<file path="src/rtl/i2c_pkg.sv">
// rtl/i2c_pkg.sv - shared encodings for the I2C byte master
package i2c_pkg;

   localparam logic [1:0] CMD_START = 2'b00;
   localparam logic [1:0] CMD_STOP  = 2'b01;
   localparam logic [1:0] CMD_WRITE = 2'b10;
   localparam logic [1:0] CMD_READ  = 2'b11;

   localparam logic [1:0] Q0 = 2'd0;
   localparam logic [1:0] Q1 = 2'd1;
   localparam logic [1:0] Q2 = 2'd2;
   localparam logic [1:0] Q3 = 2'd3;

   typedef enum logic [2:0] {
      IDLE,
      START,
      BIT,
      ACK,
      STOP,
      RESP
   } i2cState_t;

endpackage

</file>
<file path="src/rtl/i2c_quarter_timer.sv">
// rtl/i2c_quarter_timer.sv - quarter-SCL-period down-counter with reload and stretch hold
module i2c_quarter_timer #(
   parameter int unsigned CLK_DIV = 250
) (
   input  logic clk,
   input  logic rst_n,
   input  logic run,
   input  logic reload,
   input  logic hold,
   output logic tick
);

   localparam logic [15:0] LoadVal = 16'(CLK_DIV - 1);

   logic [15:0] count;

   always_ff @(posedge clk or negedge rst_n) begin
      if (!rst_n) begin
         count <= '0;
      end else if (reload || (run && (hold || count == 16'd0))) begin
         count <= LoadVal;
      end else if (run) begin
         count <= count - 16'd1;
      end
   end

   assign tick = run & ~reload & ~hold & (count == 16'd0);

endmodule

</file>
<file path="src/rtl/i2c_byte_master.sv">
// rtl/i2c_byte_master.sv - byte-level I2C master engine for the PMOD I2C lane
// Optional slave clock stretching: I2C_CLOCK_STRETCH_EN
module i2c_byte_master
   import i2c_pkg::*;
#(
   parameter int unsigned CLK_DIV = 250
) (
   input  logic       clk,
   input  logic       rst_n,
   input  logic       cmd_valid,
   output logic       cmd_ready,
   input  logic [1:0] cmd,
   input  logic [7:0] tx_byte,
   input  logic       master_nack,
   output logic       rsp_valid,
   output logic [7:0] rx_byte,
   output logic       ack_n,
   output logic       rsp_err,
   output logic       busy,
   input  logic       scl_i,
   input  logic       sda_i,
   output logic       scl_o,
   output logic       sda_o,
   output logic       scl_t,
   output logic       sda_t
);

`ifdef I2C_CLOCK_STRETCH_EN
   localparam bit StretchEn = 1'b1;
`else
   localparam bit StretchEn = 1'b0;
`endif

   i2cState_t  state, stateNext;
   logic [1:0] quarter, quarterNext;
   logic [2:0] bitIdx, bitNext;
   logic [7:0] txReg, rxShift, rxByteReg;
   logic       readReg, nackReg, busyReg, errReg, ackNReg;
   logic       sclT, sdaT, sclNext, sdaNext;
   logic [1:0] sclSyncFf, sdaSyncFf;
   logic       sclSync, sdaSync;
   logic       accept, tick, timerRun, stretchQuarter, stretchHold;
   logic [7:0] txSel;
   logic       readSel, nackSel;

   assign cmd_ready = (state == IDLE);
   assign accept    = cmd_valid & cmd_ready;

   // On the accept cycle the command registers are not loaded yet, so look at the inputs.
   assign txSel   = (state == IDLE) ? tx_byte : txReg;
   assign readSel = (state == IDLE) ? (cmd == CMD_READ) : readReg;
   assign nackSel = (state == IDLE) ? master_nack : nackReg;

   always_ff @(posedge clk or negedge rst_n) begin
      if (!rst_n) begin
         sclSyncFf <= 2'b11;
         sdaSyncFf <= 2'b11;
      end else begin
         sclSyncFf <= {sclSyncFf[0], scl_i};
         sdaSyncFf <= {sdaSyncFf[0], sda_i};
      end
   end

   assign sclSync = sclSyncFf[1];
   assign sdaSync = sdaSyncFf[1];

   // Quarters that follow an SCL release are where a slave may hold the clock low.
   assign stretchQuarter = ((state == START || state == STOP) && quarter == Q1) ||
                           ((state == BIT || state == ACK) && quarter == Q2);
   assign stretchHold    = StretchEn & stretchQuarter & ~sclSync;
   assign timerRun       = (state == START) || (state == BIT) ||
                           (state == ACK) || (state == STOP);

   i2c_quarter_timer #(
      .CLK_DIV (CLK_DIV)
   ) uQuarterTimer (
      .clk    (clk),
      .rst_n  (rst_n),
      .run    (timerRun),
      .reload (accept),
      .hold   (stretchHold),
      .tick   (tick)
   );

   always_ff @(posedge clk or negedge rst_n) begin
      if (!rst_n) begin
         state   <= IDLE;
         quarter <= Q0;
         bitIdx  <= 3'd7;
      end else begin
         state   <= stateNext;
         quarter <= quarterNext;
         bitIdx  <= bitNext;
      end
   end

   always_comb begin
      stateNext   = state;
      quarterNext = quarter;
      bitNext     = bitIdx;
      sclNext     = sclT;
      sdaNext     = sdaT;

      case (state)
         IDLE: begin
            if (accept) begin
               quarterNext = Q0;
               bitNext     = 3'd7;
               if (cmd == CMD_START)     stateNext = START;
               else if (!busyReg)        stateNext = RESP;
               else if (cmd == CMD_STOP) stateNext = STOP;
               else                      stateNext = BIT;
            end
         end
         START, STOP, ACK: begin
            if (tick) begin
               quarterNext = quarter + 2'd1;
               if (quarter == Q3) stateNext = RESP;
            end
         end
         BIT: begin
            if (tick) begin
               quarterNext = quarter + 2'd1;
               if (quarter == Q3) begin
                  if (bitIdx == 3'd0) stateNext = ACK;
                  else                bitNext   = bitIdx - 3'd1;
               end
            end
         end
         RESP:    stateNext = IDLE;
         default: stateNext = IDLE;
      endcase

      // Line levels are set on entry to each quarter and held for its duration.
      case (stateNext)
         START: begin
            case (quarterNext)
               Q0:      sdaNext = 1'b1;
               Q1:      begin sclNext = 1'b1; sdaNext = 1'b1; end
               Q2:      begin sclNext = 1'b1; sdaNext = 1'b0; end
               default: begin sclNext = 1'b0; sdaNext = 1'b0; end
            endcase
         end
         BIT: begin
            sclNext = quarterNext[1];
            sdaNext = readSel ? 1'b1 : txSel[bitNext];
         end
         ACK: begin
            sclNext = quarterNext[1];
            sdaNext = readSel ? nackSel : 1'b1;
         end
         STOP: begin
            case (quarterNext)
               Q0:      begin sclNext = 1'b0; sdaNext = 1'b0; end
               Q1:      begin sclNext = 1'b1; sdaNext = 1'b0; end
               default: begin sclNext = 1'b1; sdaNext = 1'b1; end
            endcase
         end
         RESP: begin
            if (state == ACK) sclNext = 1'b0;
         end
         default: ;
      endcase
   end

   always_ff @(posedge clk or negedge rst_n) begin
      if (!rst_n) begin
         sclT      <= 1'b1;
         sdaT      <= 1'b1;
         txReg     <= '0;
         rxShift   <= '0;
         rxByteReg <= '0;
         readReg   <= 1'b0;
         nackReg   <= 1'b0;
         busyReg   <= 1'b0;
         errReg    <= 1'b0;
         ackNReg   <= 1'b0;
      end else begin
         sclT <= sclNext;
         sdaT <= sdaNext;
         if (accept) begin
            txReg   <= tx_byte;
            readReg <= (cmd == CMD_READ);
            nackReg <= master_nack;
            errReg  <= (cmd != CMD_START) && !busyReg;
         end
         if (tick) begin
            if (state == BIT && quarter == Q2) rxShift <= {rxShift[6:0], sdaSync};
            if (state == ACK && quarter == Q2) begin
               ackNReg   <= sdaSync;
               rxByteReg <= rxShift;
            end
            if (state == START && quarter == Q3) busyReg <= 1'b1;
            if (state == STOP && quarter == Q3)  busyReg <= 1'b0;
         end
      end
   end

   assign rsp_valid = (state == RESP);
   assign rx_byte   = rxByteReg;
   assign ack_n     = ackNReg;
   assign rsp_err   = errReg;
   assign busy      = busyReg;
   assign scl_o     = 1'b0;
   assign sda_o     = 1'b0;
   assign scl_t     = sclT;
   assign sda_t     = sdaT;

endmodule

</file>
<file path="config.mk">
export PLATFORM = asap7
export DESIGN_NAME = i2c_byte_master
export DESIGN_NICKNAME = d
export VERILOG_FILES = /design/src/rtl/i2c_pkg.sv /design/src/rtl/i2c_quarter_timer.sv /design/src/rtl/i2c_byte_master.sv
export SDC_FILE = /design/constraint.sdc
export NUM_CORES = 1
export LEC_CHECK = 0
export BUFFER_PORTS_ARGS = -buffer_cell BUFx2_ASAP7_75t_R
export CORE_ASPECT_RATIO = 2
export CORE_MARGIN = 1
export CORE_UTILIZATION = 55
export CORNER = BC
export DETAILED_ROUTE_END_ITERATION = 7
export PLACE_DENSITY = 0.76
export SETUP_SLACK_MARGIN = 2.0
export SLEW_MARGIN = 20
export SYNTH_ARGS = -nofsm -noshare
export SYNTH_HDL_FRONTEND = slang
export SYNTH_HIERARCHICAL = 1
export SYNTH_MINIMUM_KEEP_SIZE = 0
export SYNTH_SLANG_ARGS = --single-unit
</file>
<file path="constraint.sdc">
# times in ps, capacitances in fF
create_clock -name clk -period 1160 [get_ports clk]
set_input_delay 232 -clock clk [delete_from_list [all_inputs] [get_ports clk]]
set_output_delay 232 -clock clk [all_outputs]
set_load 2 [all_outputs]
</file>
==> results_dict.tcl, run 1 <==
set metrics [dict create \
    netlist_area_um2 51.7 \
    p_sw_frac 0.339 \
    cp.arrival_ps 608 \
    m2Wirelength_um 288 \
    h-tree-depth 3 \
    die_x_um 8.86 \
    skew_ps 4.11 \
    start_util 0.563 \
    worst_pin_slew_ps 205 \
    wl_per_cell_um 1.67 \
    cts.sinks 57 \
    clock_path_buffers 2 \
    synthXorXnorAreaFrac 0.0434 \
    synth_area_leaders "DFFASRHQNx1, OA21x2, NAND2x1" \
    tritoncts "done" \
    period_share 0.497 \
    dr_wl_m4_um 54 \
    diodes 0 \
    die_area_um2 139 \
    slew_violations 0 \
    drive_gt1_frac 0.341 \
    drv_cap 0 \
    cts_inserted_buffers 9 \
    crit_end "scl_t" \
    hold_viol 0 \
    start_kind "primary input" \
    cts.repair.resized 0 \
    dieHeight_um 15.7 \
    portBuffers 29 \
    seq_power_share 0.449 \
    ys.flop_type "DFFASRHQNx1" \
    grt_max_degree 58 \
    clk_pin_slew_worst_paths_ps 19 \
    fin_nets 457 \
    hpwl_um 684 \
    place_congestion 0.520 \
    setup_viol 0 \
    gr-total-overflow 0 \
    p_int_uw 77.5 \
    stdcell_area_um2 58.5 \
    max_freq_mhz 1740 \
    grt_pass1_wl_mm 1.49 \
    synth_comb_area_leader "simple AND/OR/NAND/NOR gates" \
    r2r_cells 12 \
    crit_fanout 23 \
    startpoint "cmd_valid" \
    route.detailed.drc 0 \
    wl_um 912 \
    regArea_um2 21.6 \
    rsz0062_at_grt "false" \
    synth_seq_cells 57 \
    synthArstFlopShare 1.00 \
    wl_m3_um 534 \
    drt_iter0_drc 24 \
    power_frac_comb 0.078 \
    end_kind "register" \
    slew_headroom 0.358 \
    ys_types 44 \
    nFillCells 514 \
    p_leak_nw 33.6 \
    syn-mean-instance-area_um2 0.141 \
    clk_latency_ps 48 \
    core_area_um2 91.9 \
    synth.largest_area_cell "DFFASRHQNx1" \
    synth_cells 367 \
    yosysTopAreaCellShare 0.418 \
    synth_fa_ha_area_frac 0 \
    required_ps 1192 \
    io_pins 33 \
    yosysSeqAreaShare 0.418 \
    holdCritPathClass "reg2reg" \
    power_density_nw_per_um2 2010 \
    finalWorstSetupSlack_ps 584 \
    timing.rr.end "scl_t" \
    final.setup.tns_ps 0 \
    place_worst_setup_slack_ps 541 \
    yosysWarnings 33 \
    syn_to_final_growth_pct 13.1 \
    fin_crit_ps 576 \
    globalRouteTotalUtil 0.0846 \
    dpl_cell_area_um2 56.9 \
    rrSetupSlack_ps 666 \
    num_rows 50 \
    p_clk_frac 0.473 \
    ant_nets 0 \
    power.switching_uw 39.8 \
    multiInputGateArea_um2 25.6 \
    root_buffer "BUFx4" \
    criticalPathCategory "in2reg" \
    synth_compound_area_frac 0.190 \
    via_per_inst 6.39 \
    ir_drop_mv 0.514 \
    worstReg2RegStart "state[2]" \
    grt_pass1_vias 3360 \
    dr.pass1.iters 4 \
    status "finished, final reports clean" \
    hold_buffers 0 \
    cts_setup_buffers 0 \
    vias 3488 \
    synthSimpleGateAreaFrac 0.262 \
]
==> stage by stage <==
| step | total power [mW] | utilization | hold WS, ps | instances |
|---|---|---|---|---|
| floorplan | 0.0602 | - | 30.8 | 425 |
| detailed placement | 0.0632 | 0.620 | 31.7 | 530 |
| CTS | 0.118 | 0.637 | 29.3 | 546 |
| global placement | 0.0631 | 0.620 | 31.3 | 530 |
| finish | 0.117 | 0.637 | 27.9 | 546 |
| global route | 0.121 | 0.637 | 29.7 | 546 |
==> routing by layer <==
layer / vias up / track usage / part of all wire
M5: 0 / 0.0404 / 0.037
M3: 151 / 0.197 / 0.59
M4: 35 / 0.0219 / 0.059
M7: - / 0 / 0
M6: 0 / 0 / 0
M2: 1952 / 0.148 / 0.32
M1: 1350 / - / -
==> layout make-up <==
cell class / count / area share
clock buffer: 9 / 0.0157
tie: 61 / 0.0456
tap: 100 / 0.0498
sequential: 57 / 0.369
inverter: 42 / 0.0341
timing repair buffer: 29 / 0.0361
multi-input combinational: 241 / 0.438
clock inverter: 7 / 0.0112
==> worst min-delay path by stage <==
stage	startpoint	to	slack [ps]	depth (start not counted)
3_5_place_dp	sdaSyncFf[0]	sdaSyncFf[1]	32	1
5_1_grt	sdaSyncFf[0]	sdaSyncFf[1]	30	1
6_report	sdaSyncFf[0]	sdaSyncFf[1]	28	1
3_3_place_gp	sdaSyncFf[0]	sdaSyncFf[1]	31	1
4_1_cts	sdaSyncFf[0]	sdaSyncFf[1]	29	1
2_1_floorplan	sdaSyncFf[0]	sdaSyncFf[1]	31	1
==> logic make-up (layout without fill, tap and decap cells) <==
kind of cell    Yosys count  after routing
compound gates           89             89
xor+xnor                 14             14
buf+inv                  66             87
flops                    57             57
other cells               3             61
simple gates            138            138
==> worst max-delay path, stage by stage <==
cell and delay (ps):
BUFx2 12, AND3x2 14, NAND2x1 37, INVx2 47
INVx1 16, AND3x1 24, AND4x1 46, AND4x1 56
AND4x2 35, NOR2x2 16, INVx5 9, AND3x1 19
AO32x1 18, AO22x2 15
==> cells in the final DEF (no fill, tap or decap), types with 2 or more instances in the layout <==
cell type,instances
AND3x1,10
INVx5,5
NOR2x1,11
BUFx4,9
NAND3x1,4
OR4x1,4
OA22x2,2
OAI21x1,3
BUFx2,29
OA211x2,6
OA21x2,26
TIEHIx1,57
AOI22x1,2
OR2x2,11
OR3x1,8
DFFASRHQNx1,57
XNOR2x2,10
INVx4,2
INVx1,35
INVx2,5
XOR2x2,4
TIELOx1,4
AO32x1,4
AND2x4,4
AND4x1,13
AOI21x1,12
AND4x2,6
INVx3,2
AO21x1,25
AND2x2,25
NAND2x1,26
OAI22x1,3
AND5x1,12
==> cell usage after synthesis, types with 3 or more instances <==
cell / n
AND2x2: 25
AND2x4: 4
AND3x1: 10
AND4x1: 13
AND4x2: 6
AND5x1: 12
AO21x1: 25
AO32x1: 4
AOI21x1: 12
BUFx2: 13
BUFx3: 3
BUFx6f: 7
DFFASRHQNx1: 57
INVx1: 35
INVx2: 5
NAND2x1: 26
NAND3x1: 4
NOR2x1: 11
OA211x2: 6
OA21x2: 26
OAI21x1: 3
OAI22x1: 3
OR2x2: 11
OR3x1: 8
OR4x1: 4
XNOR2x2: 10
XOR2x2: 4
==> power by group through the flow <==
stage / clock, mW / combinational [mW] / sequential, mW
after CTS: 0.0563 / 0.00907 / 0.0527
after detailed placement: 0 / 0.00904 / 0.0542
after global routing: 0.0585 / 0.00962 / 0.0527
final: 0.0555 / 0.00914 / 0.0527
after global placement: 0 / 0.00893 / 0.0541
after floorplan: 0 / 0.00622 / 0.0540
==> state kept, by name (all words and copies together), names as in the netlist <==
| signal | count |
|---|---|
| nackReg | 1 |
| rx_byte | 8 |
| readReg | 1 |
| scl_t | 1 |
| rxShift | 8 |
| ack_n | 1 |
| state | 3 |
| uQuarterTimer/count | 16 |
| txReg | 8 |
| sdaSyncFf | 2 |
| busy | 1 |
| bitIdx | 3 |
| sda_t | 1 |
| quarter | 2 |
| rsp_err | 1 |
Note: power is estimated with default switching activity, not from simulation.
==> run 2: changes to the inputs <==
CORE_UTILIZATION = 54   (was 55)
PLACE_DENSITY = 0.78   (was 0.76)
clock period = 530 ps   (was 1160 ps; I/O delays follow)
==> run 2 against run 1 <==
  * Sequential power rose by 120%
  * Core utilization barely moved
  * Critical path type unchanged
  * Worst setup slack got worse by 460 ps
  * Clock-buffer cell count rose by 3
  * Critical endpoint unchanged
==> results_dict.tcl, run 2 (synthesized netlist as in run 1, its figures left out) <==
set metrics [dict create \
    status "finished, final reports clean" \
    fin_crit_ps 401 \
    grt_pass1_vias 3348 \
    final.setup.tns_ps 0 \
    h-tree-depth 3 \
    fin_nets 461 \
    cp.arrival_ps 432 \
    holdCritPathClass "reg2reg" \
    root_buffer "BUFx4" \
    wl_um 906 \
    diodes 0 \
    clk_pin_slew_worst_paths_ps 16 \
    drive_gt1_frac 0.347 \
    skew_ps 3.07 \
    rsz0062_at_grt "false" \
    rrSetupSlack_ps 130 \
    wl_per_cell_um 1.65 \
    cp_top_family "simple AND/OR/NAND/NOR gates" \
    setup_viol 0 \
    num_rows 50 \
    crit_fanout 12 \
    start_kind "primary input" \
    io_pins 33 \
    slew_violations 0 \
    finish.utilization 0.637 \
    top_register "uQuarterTimer/count" \
    worst_pin_slew_ps 203 \
    cp_cell_sequence "BUFx2, AND3x2, NAND2x1, INVx2, INVx1, AND3x1, AND4x1, AND4x1, AND4x2, NOR2x2, INVx5, AND3x1, AO32x1, AO22x2" \
    grt_max_degree 58 \
    hold_viol 0 \
    p_leak_nw 34.2 \
    clk_latency_ps 46 \
    crit_path_top_delay_cell "AND4x1" \
    required_ps 561 \
    critPathBufInv 4 \
    place_congestion 0.526 \
    die_area_um2 141 \
    via_per_inst 6.44 \
    power_density_nw_per_um2 4440 \
    drv_cap 0 \
    route.detailed.drc 0 \
    max_stage_delay_ps 57 \
    cts.sinks 57 \
    gr-total-overflow 0 \
    core_area_um2 92.6 \
    cts_inserted_buffers 9 \
    end_kind "register" \
    drt_iter0_drc 105 \
    slew_headroom 0.367 \
    mostFrequentLayoutCells "DFFASRHQNx1, TIEHIx1, INVx1, BUFx2" \
    start_util 0.559 \
    tritoncts "done" \
    period_share 0.757 \
    criticalPathCategory "in2reg" \
    cts_setup_buffers 0 \
    cts.repair.resized 0 \
    hpwl_um 673 \
    hold_buffers 0 \
    dieHeight_um 15.8 \
    clock_path_buffers 2 \
    ir_drop_mv 1.06 \
    largest_reg_flops 16 \
    syn_to_final_growth_pct 14.0 \
    ant_nets 0 \
    globalRouteTotalUtil 0.0835 \
    grt_pass1_wl_mm 1.51 \
    dr.pass1.iters 4 \
    die_x_um 8.92 \
    vias 3541 \
    portBuffers 29 \
    max_freq_mhz 2490 \
]
==> run 2: through the flow <==
stage	setup slack (ps)	total power, mW	hold slack, ps	cells	instance area (um2)
CTS	134	0.263	32.1	550	58.9
global route	122	0.269	32.9	550	58.9
detailed placement	88.4	0.138	31.8	534	57.3
floorplan	119	0.132	30.8	425	54.3
global placement	90.9	0.138	31.3	534	57.3
finish	129	0.262	32.3	550	58.9
==> run 2: final timing paths <==
| path | start | end | cells past startpoint |
|---|---|---|---|
| worst max register to register | state[1] | scl_t | 14 |
| worst min-delay path | sdaSyncFf[0] | sdaSyncFf[1] | 1 |
| worst max-delay path | cmd_valid | scl_t | 14 |
| min in group asynchronous | rst_n | rx_byte[1] | 1 |
| max in group asynchronous | rst_n | bitIdx[2] | 1 |
| worst min register to register | sdaSyncFf[0] | sdaSyncFf[1] | 1 |
==> run 2: power breakdown <==
part / internal, mW / total (mW) / switching [mW]
logic: 0.00627 / 0.0200 / 0.0137
clock network: 0.0637 / 0.126 / 0.0628
registers: 0.114 / 0.116 / 0.00166
==> run 2: cell type report <==
type | count | area (um2)
Tie cell | 61 | 2.67
Tap cell | 100 | 2.92
Inverter | 42 | 2.00
Clock buffer | 12 | 1.34
Multi-Input combinational cell | 241 | 25.6
Fill cell | 511 | 33.6
Clock inverter | 4 | 0.321
Timing Repair Buffer | 33 | 2.46
Sequential cell | 57 | 21.6
==> run 2: layer usage <==
layer / vias to the layer above / GRT usage / routed length (um)
M4: 28 / 0.0247 / 74
M3: 188 / 0.194 / 527
M5: 0 / 0.0321 / 28
M7: - / 0 / 0
M1: 1358 / - / -
M6: 0 / 0 / 0
M2: 1967 / 0.152 / 277
==> run 3: changes to the inputs <==
CORE_UTILIZATION = 55   (was 54)
PLACE_DENSITY = 0.76   (was 0.78)
clock period = 383 ps   (was 530 ps; I/O delays follow)
==> run 3 against run 2 <==
  * Cell count up 0.55%
  * Core utilization up 0.79 points
  * Sequential power up 38%
  * Critical path type is now reg2reg
  * Highest routed layer unchanged
==> results_dict.tcl, run 3 (synthesized netlist as in run 1, its figures left out) <==
set metrics [dict create \
    num_rows 50 \
    top_register "uQuarterTimer/count" \
    cts_setup_buffers 0 \
    final.setup.tns_ps 0 \
    cp_cell_sequence "BUFx3, AND2x2, XNOR2x2, AND4x1, AND4x1, AND4x2, NOR2x2, INVx5, AND3x1, AO32x1, AO22x2" \
    start_kind "register" \
    wl_per_cell_um 1.67 \
    die_area_um2 139 \
    critPathBufInv 2 \
    skew_ps 2.82 \
    dr.pass1.iters 3 \
    holdCritPathClass "in2reg" \
    slew_violations 0 \
    fin_hold_ws_ps 28.4 \
    route.detailed.drc 0 \
    hold_path_end "sdaSyncFf[0]" \
    fin_nets 464 \
    clk_pin_slew_worst_paths_ps 15 \
    end_kind "register" \
    io_pins 33 \
    cts.repair.resized 0 \
    finalWorstSetupSlack_ps 32.0 \
    place_congestion 0.527 \
    dp_cells 537 \
    clk_latency_ps 46 \
    worst_pin_slew_ps 141 \
    globalRouteTotalUtil 0.0855 \
    ir_drop_mv 1.83 \
    max_stage_delay_ps 50 \
    via_per_inst 6.40 \
    dpl_cell_area_um2 57.5 \
    hold_buffers 0 \
    stdcell_area_um2 59.2 \
    min_from "sda_i" \
    tritoncts "done" \
    dieHeight_um 15.7 \
    p_leak_nw 34.5 \
    cts.sinks 57 \
    rrSetupSlack_ps 32 \
    start_util 0.563 \
    ant_nets 0 \
    fin_cells 553 \
    clock_path_buffers 2 \
    r2r_cells 11 \
    max_freq_mhz 2850 \
    die_x_um 8.86 \
    place_worst_setup_slack_ps 9.12 \
    drt_iter0_drc 68 \
    rsz0062_at_grt "false" \
    core_area_um2 91.9 \
    drive_gt1_frac 0.351 \
    h-tree-depth 3 \
    status "finished, final reports clean" \
    cp.arrival_ps 385 \
    grt_max_degree 38 \
    m2Wirelength_um 295 \
    grt_pass1_wl_mm 1.52 \
    slew_headroom 0.559 \
    drv_cap 0 \
    cp.depth 11 \
    grt_pass1_vias 3367 \
    gr-total-overflow 0 \
    wl_m3_um 518 \
    cp_common_cell "AND4x1" \
    cts_inserted_buffers 9 \
    fin_crit_ps 351 \
    mostFrequentLayoutCells "DFFASRHQNx1, TIEHIx1, INVx1, BUFx2" \
    crit_fanout 14 \
    portBuffers 29 \
    syn_to_final_growth_pct 14.5 \
    largest_reg_flops 16 \
    cp_top_family "simple AND/OR/NAND/NOR gates" \
    required_ps 417 \
    vias 3539 \
    diodes 0 \
    worstReg2RegStart "state[1]" \
    power_density_nw_per_um2 6140 \
    root_buffer "BUFx4" \
    wl_um 922 \
    setup_viol 0 \
    hold_depth 1 \
    hpwl_um 692 \
    period_share 0.916 \
    hold_viol 0 \
    criticalPathCategory "reg2reg" \
    dr_wl_m4_um 63 \
    crit_path_top_delay_cell "AND4x1" \
    timing.rr.end "scl_t" \
]
run 3: through the flow:
step                power [mW]  utilization
finish                   0.364        0.645
global route             0.374        0.645
CTS                      0.366        0.645
detailed placement       0.191        0.627
global placement         0.191        0.627
floorplan                0.182            -
run 3: where the power goes:
group / switching [mW] / total, mW / internal, mW
clock network: 0.0878 / 0.176 / 0.0882
registers: 0.00225 / 0.160 / 0.157
logic: 0.0190 / 0.0279 / 0.00896
total: 0.109 / 0.364 / 0.254
run 3: final cells by class:
type / instances / area, um2
fillers: 519 / 32.6
inverters: 42 / 2.00
flip-flops and latches: 57 / 21.6
clock inverters: 4 / 0.321
well taps: 100 / 2.92
clock buffers: 12 / 1.34
tie cells: 61 / 2.67
multi-input cells: 241 / 25.6
repair buffers: 36 / 2.73
run 3: how the worst max path moves through the flow:
stage	end	slack [ps]	from
after CTS	scl_t	39	state[1]
after floorplan	sda_t	7	cmd_valid
after global placement	scl_t	10	cmd_valid
after detailed placement	scl_t	9	cmd_valid
final	scl_t	32	state[1]
after global routing	scl_t	27	state[1]
run 3: layer usage:
layer	up-vias	GRT usage	share of wire
M6	0	0	0
M3	185	0.193	0.56
M1	1364	-	-
M7	-	0	0
M4	39	0.0225	0.068
M2	1951	0.158	0.32
M5	0	0.0407	0.048
